<file path="config.mk">
export PLATFORM = ihp-sg13g2
export DESIGN_NAME = ps2_quadrant_driver
export DESIGN_NICKNAME = d
export VERILOG_FILES = /design/src/rtl/ps2_pkg.sv /design/src/rtl/ps2_rx.sv /design/src/rtl/ps2_quadrant_driver.sv
export SDC_FILE = /design/constraint.sdc
export NUM_CORES = 1
export LEC_CHECK = 0
export ABC_AREA = 0
export BUFFER_PORTS_ARGS = -buffer_cell sg13g2_buf_2
export CAP_MARGIN = 5
export CORE_AREA = 20 20 136 139
export DETAILED_ROUTE_END_ITERATION = 7
export DIE_AREA = 0 0 156 159
export GPL_ROUTABILITY_DRIVEN = 0
export PLACE_DENSITY = 0.81
export SLEW_MARGIN = 10
export SYNTH_ARGS = -nofsm -noshare
export SYNTH_HDL_FRONTEND = slang
export SYNTH_SLANG_ARGS = --single-unit
</file>
<file path="constraint.sdc">
create_clock -name clk -period 1.65 [get_ports clk]
set_input_delay 0.2475 -clock clk [delete_from_list [all_inputs] [get_ports clk]]
set_output_delay 0.2475 -clock clk [all_outputs]
set_load 0.01 [all_outputs]
</file>
<file path="src/rtl/ps2_pkg.sv">
// PS/2 scan-code constants and quadrant-index types for the quadrant selector.
// Pure definitions; no logic, no latency.
package ps2_pkg;

   typedef logic [3:0] quad_idx_t;

   typedef struct packed {
      logic      hit;
      quad_idx_t idx;
   } sel_t;

   localparam logic [7:0] SC_BREAK = 8'hF0;
   localparam logic [7:0] SC_EXT   = 8'hE0;
   localparam logic [7:0] SC_ENTER = 8'h5A;
   localparam logic [7:0] SC_BKSP  = 8'h66;
   localparam logic [7:0] SC_ESC   = 8'h76;

   // Entry i is the make code that selects quadrant i ('1'..'9', '0', 'A'..'F').
   localparam logic [15:0][7:0] SC_SEL = {
      8'h2B, 8'h24, 8'h23, 8'h21, 8'h32, 8'h1C, 8'h45, 8'h46,
      8'h3E, 8'h3D, 8'h36, 8'h2E, 8'h25, 8'h26, 8'h1E, 8'h16
   };

   function automatic sel_t sel_lookup(input logic [7:0] code);
      sel_t r;
      r = '0;
      for (int i = 0; i < 16; i++) begin
         if (code == SC_SEL[i]) begin
            r.hit = 1'b1;
            r.idx = quad_idx_t'(i);
         end
      end
      return r;
   endfunction

endpackage

</file>
<file path="src/rtl/ps2_rx.sv">
// PS/2 receiver: 2-FF sync, falling-edge detect, 11-bit frame check, idle timeout.
// byte_vld pulses one cycle after the synchronized stop-bit edge; PS2_PARITY_CHECK_EN enables odd-parity rejection.
module ps2_rx #(
   parameter int TIMEOUT_CYCLES = 50000
) (
   input  logic       clk,
   input  logic       rst_n,
   input  logic       ps2_clk,
   input  logic       ps2_data,
   output logic [7:0] byte_dat,
   output logic       byte_vld
);

   localparam int TW = $clog2(TIMEOUT_CYCLES + 1);

   logic          clk_s1_q, clk_s2_q, clk_s3_q;
   logic          dat_s1_q, dat_s2_q;
   logic [3:0]    cnt_q, cnt_d;
   logic [9:0]    shift_q, shift_d;
   logic [TW-1:0] idle_q, idle_d;
   logic          vld_q, vld_d;
   logic [7:0]    byte_q, byte_d;
   logic          fall;
   logic          parity_ok;

   always_ff @(posedge clk or negedge rst_n) begin
      if (!rst_n) begin
         clk_s1_q <= 1'b1;
         clk_s2_q <= 1'b1;
         clk_s3_q <= 1'b1;
         dat_s1_q <= 1'b1;
         dat_s2_q <= 1'b1;
      end else begin
         clk_s1_q <= ps2_clk;
         clk_s2_q <= clk_s1_q;
         clk_s3_q <= clk_s2_q;
         dat_s1_q <= ps2_data;
         dat_s2_q <= dat_s1_q;
      end
   end

   assign fall = clk_s3_q & ~clk_s2_q;

`ifdef PS2_PARITY_CHECK_EN
   assign parity_ok = ^shift_q[9:1];
`else
   logic parity_unused;
   assign parity_unused = shift_q[9];
   assign parity_ok     = 1'b1;
`endif

   // shift_q collects start, data and parity; the stop bit is judged live on the 11th edge.
   always_comb begin
      cnt_d   = cnt_q;
      shift_d = shift_q;
      idle_d  = idle_q;
      vld_d   = 1'b0;
      byte_d  = byte_q;
      if (fall) begin
         idle_d = '0;
         if (cnt_q == 4'd10) begin
            cnt_d  = 4'd0;
            vld_d  = ~shift_q[0] & dat_s2_q & parity_ok;
            byte_d = shift_q[8:1];
         end else begin
            shift_d = {dat_s2_q, shift_q[9:1]};
            cnt_d   = cnt_q + 4'd1;
         end
      end else if (cnt_q != 4'd0) begin
         if (idle_q == TW'(TIMEOUT_CYCLES - 1)) begin
            cnt_d  = 4'd0;
            idle_d = '0;
         end else begin
            idle_d = idle_q + 1'b1;
         end
      end
   end

   always_ff @(posedge clk or negedge rst_n) begin
      if (!rst_n) begin
         cnt_q   <= 4'd0;
         shift_q <= '0;
         idle_q  <= '0;
         vld_q   <= 1'b0;
         byte_q  <= 8'h00;
      end else begin
         cnt_q   <= cnt_d;
         shift_q <= shift_d;
         idle_q  <= idle_d;
         vld_q   <= vld_d;
         byte_q  <= byte_d;
      end
   end

   assign byte_dat = byte_q;
   assign byte_vld = vld_q;

endmodule

</file>
<file path="src/rtl/ps2_quadrant_driver.sv">
// Keyboard-driven 16-quadrant selector: decodes PS/2 bytes into select/confirm/clear actions.
// Outputs update one cycle after ps2_rx byte_vld; parity rejection follows PS2_PARITY_CHECK_EN.
module ps2_quadrant_driver
   import ps2_pkg::*;
#(
   parameter int TIMEOUT_CYCLES = 50000
) (
   input  logic        clk,
   input  logic        rst_n,
   input  logic        ps2_clk,
   input  logic        ps2_data,
   output logic [15:0] Quadrant_confirm,
   output logic [15:0] Quadrant_led,
   output logic [7:0]  Quadrant_value
);

   logic [7:0]  byte_dat;
   logic        byte_vld;
   logic        skip_q, skip_d;
   logic [15:0] led_q, led_d;
   logic [15:0] conf_q, conf_d;
   quad_idx_t   val_q, val_d;
   sel_t        sel;
   logic        have_sel;

   ps2_rx #(
      .TIMEOUT_CYCLES (TIMEOUT_CYCLES)
   ) u_rx (
      .clk      (clk),
      .rst_n    (rst_n),
      .ps2_clk  (ps2_clk),
      .ps2_data (ps2_data),
      .byte_dat (byte_dat),
      .byte_vld (byte_vld)
   );

   assign sel      = sel_lookup(byte_dat);
   assign have_sel = |led_q;

   always_comb begin
      skip_d = skip_q;
      led_d  = led_q;
      conf_d = conf_q;
      val_d  = val_q;
      if (byte_vld) begin
         if (skip_q) begin
            skip_d = 1'b0;
         end else if (byte_dat == SC_BREAK) begin
            skip_d = 1'b1;
         end else if (sel.hit) begin
            val_d = sel.idx;
            led_d = 16'd1 << sel.idx;
         end else if (byte_dat == SC_ENTER) begin
            if (have_sel) conf_d[val_q] = 1'b1;
         end else if (byte_dat == SC_BKSP) begin
            if (have_sel) conf_d[val_q] = 1'b0;
         end else if (byte_dat == SC_ESC) begin
            led_d  = 16'h0000;
            val_d  = '0;
            conf_d = 16'h0000;
         end
         // SC_EXT and unmapped bytes fall through with no effect.
      end
   end

   always_ff @(posedge clk or negedge rst_n) begin
      if (!rst_n) begin
         skip_q <= 1'b0;
         led_q  <= 16'h0000;
         conf_q <= 16'h0000;
         val_q  <= '0;
      end else begin
         skip_q <= skip_d;
         led_q  <= led_d;
         conf_q <= conf_d;
         val_q  <= val_d;
      end
   end

   assign Quadrant_confirm = conf_q;
   assign Quadrant_led     = led_q;
   assign Quadrant_value   = {4'b0000, val_q};

endmodule

</file>
==> out/metrics.cfg, run 1 <==
[detailed_routing]
vias = 3493
viasPerCell = 6.63
drt_wl_total_um = 12900
wire_per_inst_um = 24.5
ant_nets = 0
route.detailed.drc = 0
dr.first_iter.drc_count = 295
drt_pass1_iterations = 4

[worst_setup_path]
worstRegToRegCells = 8
worstSetupPathType = reg -> reg
rrSetupSlack_ns = 0.12
arrival_ns = 1.75
rr_startpoint = u_rx.byte_dat[6]
endpoint = Quadrant_led[15]
critPathMaxFanout = 8
cp-start-kind = flip-flop
startpoint = u_rx.byte_dat[6]
regToRegEndpoint = Quadrant_led[15]
end_kind = flip-flop
cp.required_ns = 1.87

[die]
die_h_um = 159
start_util_pct = 59.1
die_w_um = 156
rows = 30
io_pins = 44
tapCellCount = 0
die_area_um2 = 24800
core_area_um2 = 13100

[clock_tree]
cts_tree = built
clk_path_buf_depth = 2
cts.sinks = 81
insertion_delay_ns = 0.34
cts_root_buf = buf_4
cts_made_buffers = 17
clkTransAtPathRegs_ns = 0.03
cts.htree.levels = 4

[sta]
clock.fmax_ghz = 0.654
setup_viol = 0
min_period_ns = 1.53
finClkSkew_ns = 0.00554
fin_crit_sh_pct = 92.7
finalHoldViolations = 0
slew_headroom_pct = 86.4
rsz0062_at_grt = false
worst_pin_slew_ns = 0.342
drv_fanout = 1
finalMaxSlewViolations = 0
tns_ns = 0

[yosys]
ys_types = 34
synth_top_cell_by_area = dfrbpq_1
synth_area_um2 = 7750
seq_area_frac_synth_pct = 51.2
synth_compound_area_share_pct = 8.52
synth_area_leaders = dfrbpq_1 (51%), mux2_1 (8.0%), o21ai_1 (6.8%)
yosysTopAreaCellShare_pct = 51.2
yosys_warnings = 1
syn-instance-count = 442
synth_simple_gate_area_share_pct = 24.3
synth_comb_area_leader = simple AND/OR/NAND/NOR gates
avgSynthCellArea_um2 = 17.5
synth-xor-area-share_pct = 1.69
muxShareOfSynthArea_pct = 7.96
ys_seq_elements = 81

[final_layout]
nNetsFinal = 518
final_cell_count_no_fill = 527
drive_above_1_share_pct = 14.0
final_common_cell = dfrbpq_1
antenna-diode-count = 0
area_delta_synth_final_pct = 10.3
final_cell_mix = dfrbpq_1 (81), o21ai_1 (58), buf_2 (48)

[global_routing]
grtUsageTotal_pct = 7.11
grt_pass1_wl_um = 20400
gr-total-overflow = 0
grt_pass1_vias = 3321
antenna_found_initial = 0
grt_max_degree = 17

[power]
cellLeakagePower_nw = 342
powerDensity_nw_per_um2 = 565
peakVddDrop_mv = 8.45

[run]
cap_viol_max_count = 0

[placed_design]
portBuffers = 39
placedCellCount = 492
dp_hpwl_um = 9790

[outcome]
status = complete, but fails checks
violations = max-fanout violations

[min_path]
min_path_type = in -> async

[registers in the layout (all words and copies together), names as in the netlist]
name,flops
skip_q,1
u_rx.idle_q,16
u_rx.shift_q,10
u_rx.dat_s2_q,1
u_rx.clk_s3_q,1
u_rx.byte_vld,1
u_rx.clk_s2_q,1
val_q,4
u_rx.clk_s1_q,1
Quadrant_led,16
Quadrant_confirm,16
u_rx.cnt_q,4
u_rx.byte_dat,8
u_rx.dat_s1_q,1
[critical path, stage by stage (launching register included)]
cell      delay [ns]
dfrbpq_1        0.23
or2_1           0.21
nor2_2          0.11
a221oi_1        0.19
nand3_1         0.12
o21ai_1         0.13
buf_2           0.14
buf_4           0.13
mux2_1          0.17
[power breakdown]
part           internal (mW)  switching (mW)
logic                  0.219           0.274
clock network          0.758           0.523
registers               2.93           0.128
[stage by stage]
stage	total power [mW]	hold WS, ns	util, %	area (µm²)	setup slack (ns)
finish	4.83	0.127	65.1	8550	0.120
global route	5.01	0.107	65.1	8550	0.00788
floorplan	3.48	0.184	-	7770	0.341
detailed placement	3.57	0.188	61.2	8030	0.129
global placement	3.54	0.186	61.2	8030	0.208
CTS	4.86	0.00536	64.9	8520	0.136
[Yosys cell counts (all sizes together)]
library cell and n:
or3 2, mux2 34, nand3b 9, a221oi 1, dfrbpq 81, or2 2
a21oi 7, nand4 9, tielo 1, inv 8, nor3 30, buf 37
o21ai 58, a22oi 4, or4 1, and2 9, nor2 40, a21o 1
nand2b 20, and4 3, and3 6, nand3 10, xor2 8, nand2 29
nor4 17, nor2b 14, xnor2 1
[worst min-delay path by stage]
stage          cells after the start     startpoint             to
6_report                           1          rst_n         skip_q
3_5_place_dp                       0  u_rx.dat_s1_q  u_rx.dat_s2_q
5_1_grt                            1          rst_n         skip_q
4_1_cts                            2        ps2_clk  u_rx.clk_s1_q
2_1_floorplan                      0  u_rx.clk_s1_q  u_rx.clk_s2_q
3_3_place_gp                       0  u_rx.dat_s1_q  u_rx.dat_s2_q
[routing by layer]
layer / up-vias / global-route usage (%) / wire length, µm
Metal4: 4 / 0.108 / 620
Metal1: 1757 / - / -
Metal5: - / 0 / 35
Metal3: 146 / 11.0 / 5710
Metal2: 1586 / 18.1 / 6550
[timing repair]
item                                   in CTS  in global routing
hold buffers                                1                  1
gates resized for setup                     0                  2
endpoints found under the hold margin       1                  1
setup endpoints to repair                   0                  6
setup buffers                               0                  1
[cells by family after synthesis]
logic type / count (synthesis)
xor+xnor: 9
flops: 81
compound gates: 71
simple gates: 201
mux: 34
buf+inv: 45
other cells: 1
[cell type report]
type                    count  area (µm²)
flip-flops and latches     81        3970
tie cells                   4        29.0
repair buffers             87         744
clock inverters            15        81.6
clock buffers              17         392
inverters                   8        43.5
multi-input cells         315        3290
fillers                   602        4570
(Power assumes the default switching activity.)
==> run 2, diff against run 1 <==
--- a/config.mk
+++ b/config.mk
@@ -8,11 +8,10 @@
 export ABC_AREA = 0
 export BUFFER_PORTS_ARGS = -buffer_cell sg13g2_buf_2
 export CAP_MARGIN = 5
-export CORE_AREA = 20 20 136 139
+export CORE_AREA = 20 20 121 224
 export DETAILED_ROUTE_END_ITERATION = 7
-export DIE_AREA = 0 0 156 159
+export DIE_AREA = 0 0 141 244
 export GPL_ROUTABILITY_DRIVEN = 0
-export PLACE_DENSITY = 0.81
 export SLEW_MARGIN = 10
 export SYNTH_ARGS = -nofsm -noshare
 export SYNTH_HDL_FRONTEND = slang
==> out/metrics.cfg, run 2 (synthesis gave the netlist of run 1 again) <==
[sta]
fin_crit_sh_pct = 92.8  ; +0.11 points
drv_fanout = 1  ; unchanged
worst_pin_slew_ns = 0.364  ; +0.0221 ns
setup_viol = 0  ; unchanged
hold_ws_ns = 0.0611  ; -0.0656 ns
finalMaxSlewViolations = 0  ; unchanged
rsz0062_at_grt = false
min_period_ns = 1.53  ; +0.00187 ns
clock.fmax_ghz = 0.653  ; -0.12%
finalHoldViolations = 0  ; unchanged
slew_headroom_pct = 85.5  ; -0.88 points
tns_ns = 0  ; unchanged
finClkSkew_ns = 0.00425  ; -0.00129 ns

[min_path]
min_path_type = in -> reg
min-delay-start = ps2_clk

[final_layout]
fin_area_um2 = 8940  ; +4.6%
nNetsFinal = 523  ; +0.97%
fillCellCount = 1201  ; +100%
drive_above_1_share_pct = 13.9  ; -0.13 points
regArea_um2 = 3970  ; unchanged
final_common_cell = dfrbpq_1
area_delta_synth_final_pct = 15.4
utilization_pct = 44.3  ; -21 points
final_cell_mix = dfrbpq_1 (81), o21ai_1 (58), buf_1 (45)
multi_input_area_um2 = 3290  ; +0.17%
antenna-diode-count = 0  ; unchanged

[worst_setup_path]
cp-start-kind = flip-flop
worstSetupPathType = reg -> reg
critPathMaxFanout = 8  ; unchanged
end_kind = flip-flop
rr_startpoint = u_rx.byte_dat[1]
arrival_ns = 1.71  ; -0.04 ns
startpoint = u_rx.byte_dat[1]
cp.required_ns = 1.82  ; -0.05 ns

[power]
powerDensity_nw_per_um2 = 638  ; +13%
cellLeakagePower_nw = 756  ; +120%
peakVddDrop_mv = 4.16  ; -51%

[placed_design]
place_area_um2 = 8090  ; +0.77%
portBuffers = 39  ; unchanged
dp_hpwl_um = 11400  ; +16%

[outcome]
status = complete, but fails checks
violations = max-fanout violations

[die]
core_area_um2 = 20200  ; +54%
io_pins = 44  ; unchanged
die_area_um2 = 34400  ; +39%
tapCellCount = 0  ; unchanged
die_h_um = 244  ; +53%
rows = 53  ; +77%
die_w_um = 141  ; -9.6%
start_util_pct = 38.4  ; -21 points

[global_routing]
grtUsageTotal_pct = 6.09  ; -1.0 points
antenna_found_initial = 0  ; unchanged
grt_max_degree = 17  ; unchanged
grt_pass1_wl_um = 23200  ; +14%
grt_pass1_vias = 3465  ; +4.3%
gr-total-overflow = 0  ; unchanged

[detailed_routing]
vias = 3484  ; -0.26%
route.detailed.drc = 0  ; unchanged
wire_per_inst_um = 26.9  ; +9.7%
drt_pass1_iterations = 4  ; unchanged
dr.first_iter.drc_count = 231  ; -22%
viasPerCell = 6.55  ; -1.2%
ant_nets = 0  ; unchanged
drt_wl_total_um = 14300  ; +11%

[clock_tree]
cts_tree = built
clkTransAtPathRegs_ns = 0.03  ; about the same
cts.sinks = 81  ; unchanged
insertion_delay_ns = 0.29  ; -0.05 ns
cts_root_buf = buf_8
clk_path_buf_depth = 2  ; unchanged
cts_made_buffers = 17  ; unchanged
cts.htree.levels = 4  ; unchanged

[run]
cap_viol_max_count = 0  ; unchanged

run 2: changes by cell type in the layout (fill, tap and decap cells not counted), sizes merged:
cell,before,now
buf,102,109
dlygate4sd3,2,0
run 2: layout make-up:
class                   instances  area share, %
repair buffers                 92           8.70
tie cells                       4          0.325
clock inverters                15          0.913
clock buffers                  17           8.38
flip-flops and latches         81           44.4
inverters                       8          0.487
multi-input cells             315           36.8
run 2: power breakdown:
part | internal (mW) | switching (mW)
clock network | 1.48 | 0.653
logic | 0.220 | 0.283
registers | 2.93 | 0.134
run 2: path summary, 6_finish.rpt:
path | endpoint | slack, ns | cells past startpoint
max | Quadrant_led[9] | 0.12 | 9
min | u_rx.clk_s1_q | 0.06 | 2
max reg2reg | Quadrant_led[9] | 0.12 | 9
min reg2reg | u_rx.clk_s2_q | 0.19 | 0
max in group asynchronous | Quadrant_confirm[7] | 0.89 | 4
min in group asynchronous | Quadrant_led[11] | 0.31 | 3
run 2: critical path: stages (launching register included):
cell	delay (ns)
dfrbpq_1	0.23
buf_1	0.16
nand3b_1	0.10
nor4_1	0.05
o21ai_1	0.19
nand3b_1	0.13
o21ai_1	0.15
buf_8	0.12
buf_4	0.12
mux2_1	0.17
run 2: what timing repair did:
action,4_1_cts,5_1_grt
setup buffers,0,1
hold buffers,0,0
resized for setup,0,3
endpoints found under the setup margin,0,16
run 2: through the flow:
| step | setup slack, ns | cells | power (mW) |
|---|---|---|---|
| finish | 0.119 | 532 | 5.70 |
| global route | 0.00167 | 532 | 5.91 |
| CTS | 0.100 | 531 | 5.74 |
| detailed placement | 0.111 | 499 | 3.59 |
| global placement | 0.113 | 498 | 3.57 |
| floorplan | 0.341 | 445 | 3.48 |
run 2: metal layers:
layer | wire length, µm | vias up | GRT usage, % | share of wire, %
Metal1 | - | 1772 | - | -
Metal2 | 8530 | 1586 | 18.6 | 60
Metal3 | 4790 | 126 | 6.92 | 33
Metal4 | 981 | 0 | 0.411 | 6.9
Metal5 | 0 | - | 0 | 0
==> run 3, diff against run 2 <==
--- a/config.mk
+++ b/config.mk
@@ -8,10 +8,11 @@
 export ABC_AREA = 0
 export BUFFER_PORTS_ARGS = -buffer_cell sg13g2_buf_2
 export CAP_MARGIN = 5
-export CORE_AREA = 20 20 121 224
+export CORE_AREA = 20 20 162 165
 export DETAILED_ROUTE_END_ITERATION = 7
-export DIE_AREA = 0 0 141 244
+export DIE_AREA = 0 0 182 185
 export GPL_ROUTABILITY_DRIVEN = 0
+export SKIP_LAST_GASP = 1
 export SLEW_MARGIN = 10
 export SYNTH_ARGS = -nofsm -noshare
 export SYNTH_HDL_FRONTEND = slang
==> constraint.sdc (replaced) <==
create_clock -name clk -period 1.8 [get_ports clk]
set_input_delay 0.27 -clock clk [delete_from_list [all_inputs] [get_ports clk]]
set_output_delay 0.27 -clock clk [all_outputs]
set_load 0.01 [all_outputs]
==> out/metrics.cfg, run 3 (synthesis gave the netlist of run 1 again) <==
[outcome]
status = complete, but fails checks
violations = max-fanout violations

[die]
die_h_um = 185  ; -24%
io_pins = 44  ; unchanged
start_util_pct = 39.1  ; +0.76 points
core_area_um2 = 19800  ; -1.9%
rows = 37  ; -30%
tapCellCount = 0  ; unchanged
die_w_um = 182  ; +29%
die_area_um2 = 33700  ; -2.1%

[sta]
finalHoldViolations = 0  ; unchanged
setup_viol = 0  ; unchanged
drv_fanout = 1  ; unchanged
rsz0062_at_grt = false
worst_pin_slew_ns = 0.495  ; +0.131 ns
finClkSkew_ns = 0.0250  ; +0.0208 ns
finalMaxSlewViolations = 0  ; unchanged
clock.fmax_ghz = 0.616  ; -5.7%
min_period_ns = 1.62  ; +0.0924 ns
tns_ns = 0  ; unchanged
slew_headroom_pct = 80.3  ; -5.2 points
fin_crit_sh_pct = 90.2  ; -2.6 points

[global_routing]
antenna_found_initial = 0  ; unchanged
gr-total-overflow = 0  ; unchanged
grt_pass1_vias = 3260  ; -5.9%
grt_max_degree = 17  ; unchanged
grt_pass1_wl_um = 20400  ; -12%
grtUsageTotal_pct = 5.25  ; -0.84 points

[power]
switchingPower_mw = 0.958  ; -11%
p_comb_share_pct = 8.3  ; -0.5 points
p_seq_share_pct = 54.0  ; +0.2 points
peakVddDrop_mv = 6.39  ; +54%
powerDensity_nw_per_um2 = 591  ; -7.3%
p_clk_share_pct = 37.7  ; +0.4 points
p_int_mw = 4.23  ; -8.6%
cellLeakagePower_nw = 740  ; -2.2%
p_sw_share_pct = 18.4  ; -0.33 points

[min_path]
min-delay-start = ps2_clk
min_path_type = in -> reg
hold_depth = 2  ; unchanged

[final_layout]
drive_above_1_share_pct = 12.6  ; -1.3 points
final_cell_mix = dfrbpq_1 (81), o21ai_1 (58), buf_2 (40)
nNetsFinal = 508  ; -2.9%
area_delta_synth_final_pct = 13.4
fin_area_um2 = 8790  ; -1.7%
antenna-diode-count = 0  ; unchanged
final_cell_count_no_fill = 517  ; -2.8%
final_common_cell = dfrbpq_1
fillCellCount = 1183  ; -1.5%

[clock_tree]
cts.htree.levels = 4  ; unchanged
cts_root_buf = buf_8
cts_tree = built
insertion_delay_ns = 0.30  ; about the same
cts-resized-gates = 0  ; unchanged
cts_made_buffers = 17  ; unchanged
cts.sinks = 81  ; unchanged
clk_path_buf_depth = 2  ; unchanged
clkTransAtPathRegs_ns = 0.03  ; about the same
postCtsHoldBufs = 0  ; unchanged
cts_setup_buffers = 0  ; unchanged

[detailed_routing]
drt_wl_total_um = 12900  ; -9.9%
drt_pass1_iterations = 4  ; unchanged
dr.first_iter.drc_count = 302  ; +31%
viasPerCell = 6.53  ; -0.32%
route.detailed.drc = 0  ; unchanged
vias = 3375  ; -3.1%
ant_nets = 0  ; unchanged
wire_per_inst_um = 24.9  ; -7.3%

[worst_setup_path]
arrival_ns = 1.80  ; +0.09 ns
cp-start-kind = flip-flop
startpoint = u_rx.byte_dat[0]
worstRegToRegCells = 8  ; -1
critPathMaxFanout = 8  ; unchanged
regToRegEndpoint = Quadrant_led[13]
end_kind = flip-flop
rrSetupSlack_ns = 0.18  ; +0.06 ns
worstSetupPathType = reg -> reg
rr_startpoint = u_rx.byte_dat[0]
cp.required_ns = 1.98  ; +0.16 ns
endpoint = Quadrant_led[13]

[placed_design]
portBuffers = 39  ; unchanged
placedCellCount = 485  ; -2.8%
dp_hpwl_um = 9610  ; -16%
place_area_um2 = 7960  ; -1.6%

[run]
cap_viol_max_count = 0  ; unchanged

==> run 3: changes by cell type in the layout (fill, tap and decap cells not counted), sizes merged <==
| cell | delta |
|---|---|
| buf | -15 |
==> run 3: worst max-delay path: stages, from the launching register on <==
cell and delay, ns:
dfrbpq_1 0.23, buf_1 0.16, nor2b_1 0.10, and3_1 0.10, a221oi_1 0.18, nand3_1 0.12
o21ai_1 0.16, buf_1 0.24, mux2_1 0.22
==> run 3: power groups by stage <==
stage,logic (mW),registers [mW],clock network [mW]
3_3_place_gp,0.424,2.82,0
5_1_grt,0.475,2.83,2.08
3_5_place_dp,0.430,2.83,0
4_1_cts,0.430,2.81,1.99
2_1_floorplan,0.410,2.78,0
6_report,0.431,2.80,1.96
==> run 3: area by class of cell <==
class	count	area [µm²]	area share [%]
clock buffers	17	749	8.52
repair buffers	77	631	7.18
clock inverters	15	81.6	0.929
multi-input cells	315	3290	37.4
inverters	8	43.5	0.495
tie cells	4	29.0	0.330
flip-flops and latches	81	3970	45.1
==> run 3: worst min-delay path by stage <==
stage | end | slack [ns]
4_1_cts | u_rx.clk_s1_q | 0.07
3_3_place_gp | u_rx.clk_s2_q | 0.18
6_report | u_rx.clk_s1_q | 0.07
2_1_floorplan | u_rx.clk_s2_q | 0.18
5_1_grt | u_rx.dat_s1_q | 0.02
3_5_place_dp | u_rx.clk_s2_q | 0.18
==> run 3: per-stage QoR <==
stage / util [%] / setup slack [ns] / power, mW / hold WS (ns)
after floorplan: - / 0.491 / 3.19 / 0.184
after global placement: 40.2 / 0.223 / 3.25 / 0.185
after detailed placement: 40.2 / 0.208 / 3.26 / 0.184
after CTS: 44.4 / 0.210 / 5.23 / 0.0702
after global routing: 44.4 / 0.00704 / 5.38 / 0.0180
final: 44.4 / 0.176 / 5.19 / 0.0728
==> run 3: layer usage <==
metal | wire length [µm] | global-route usage, % | part of all wire (%)
Metal5 | 0 | 0 | 0
Metal3 | 5570 | 8.13 | 43
Metal2 | 6920 | 13.6 | 54
Metal4 | 402 | 0 | 3.1
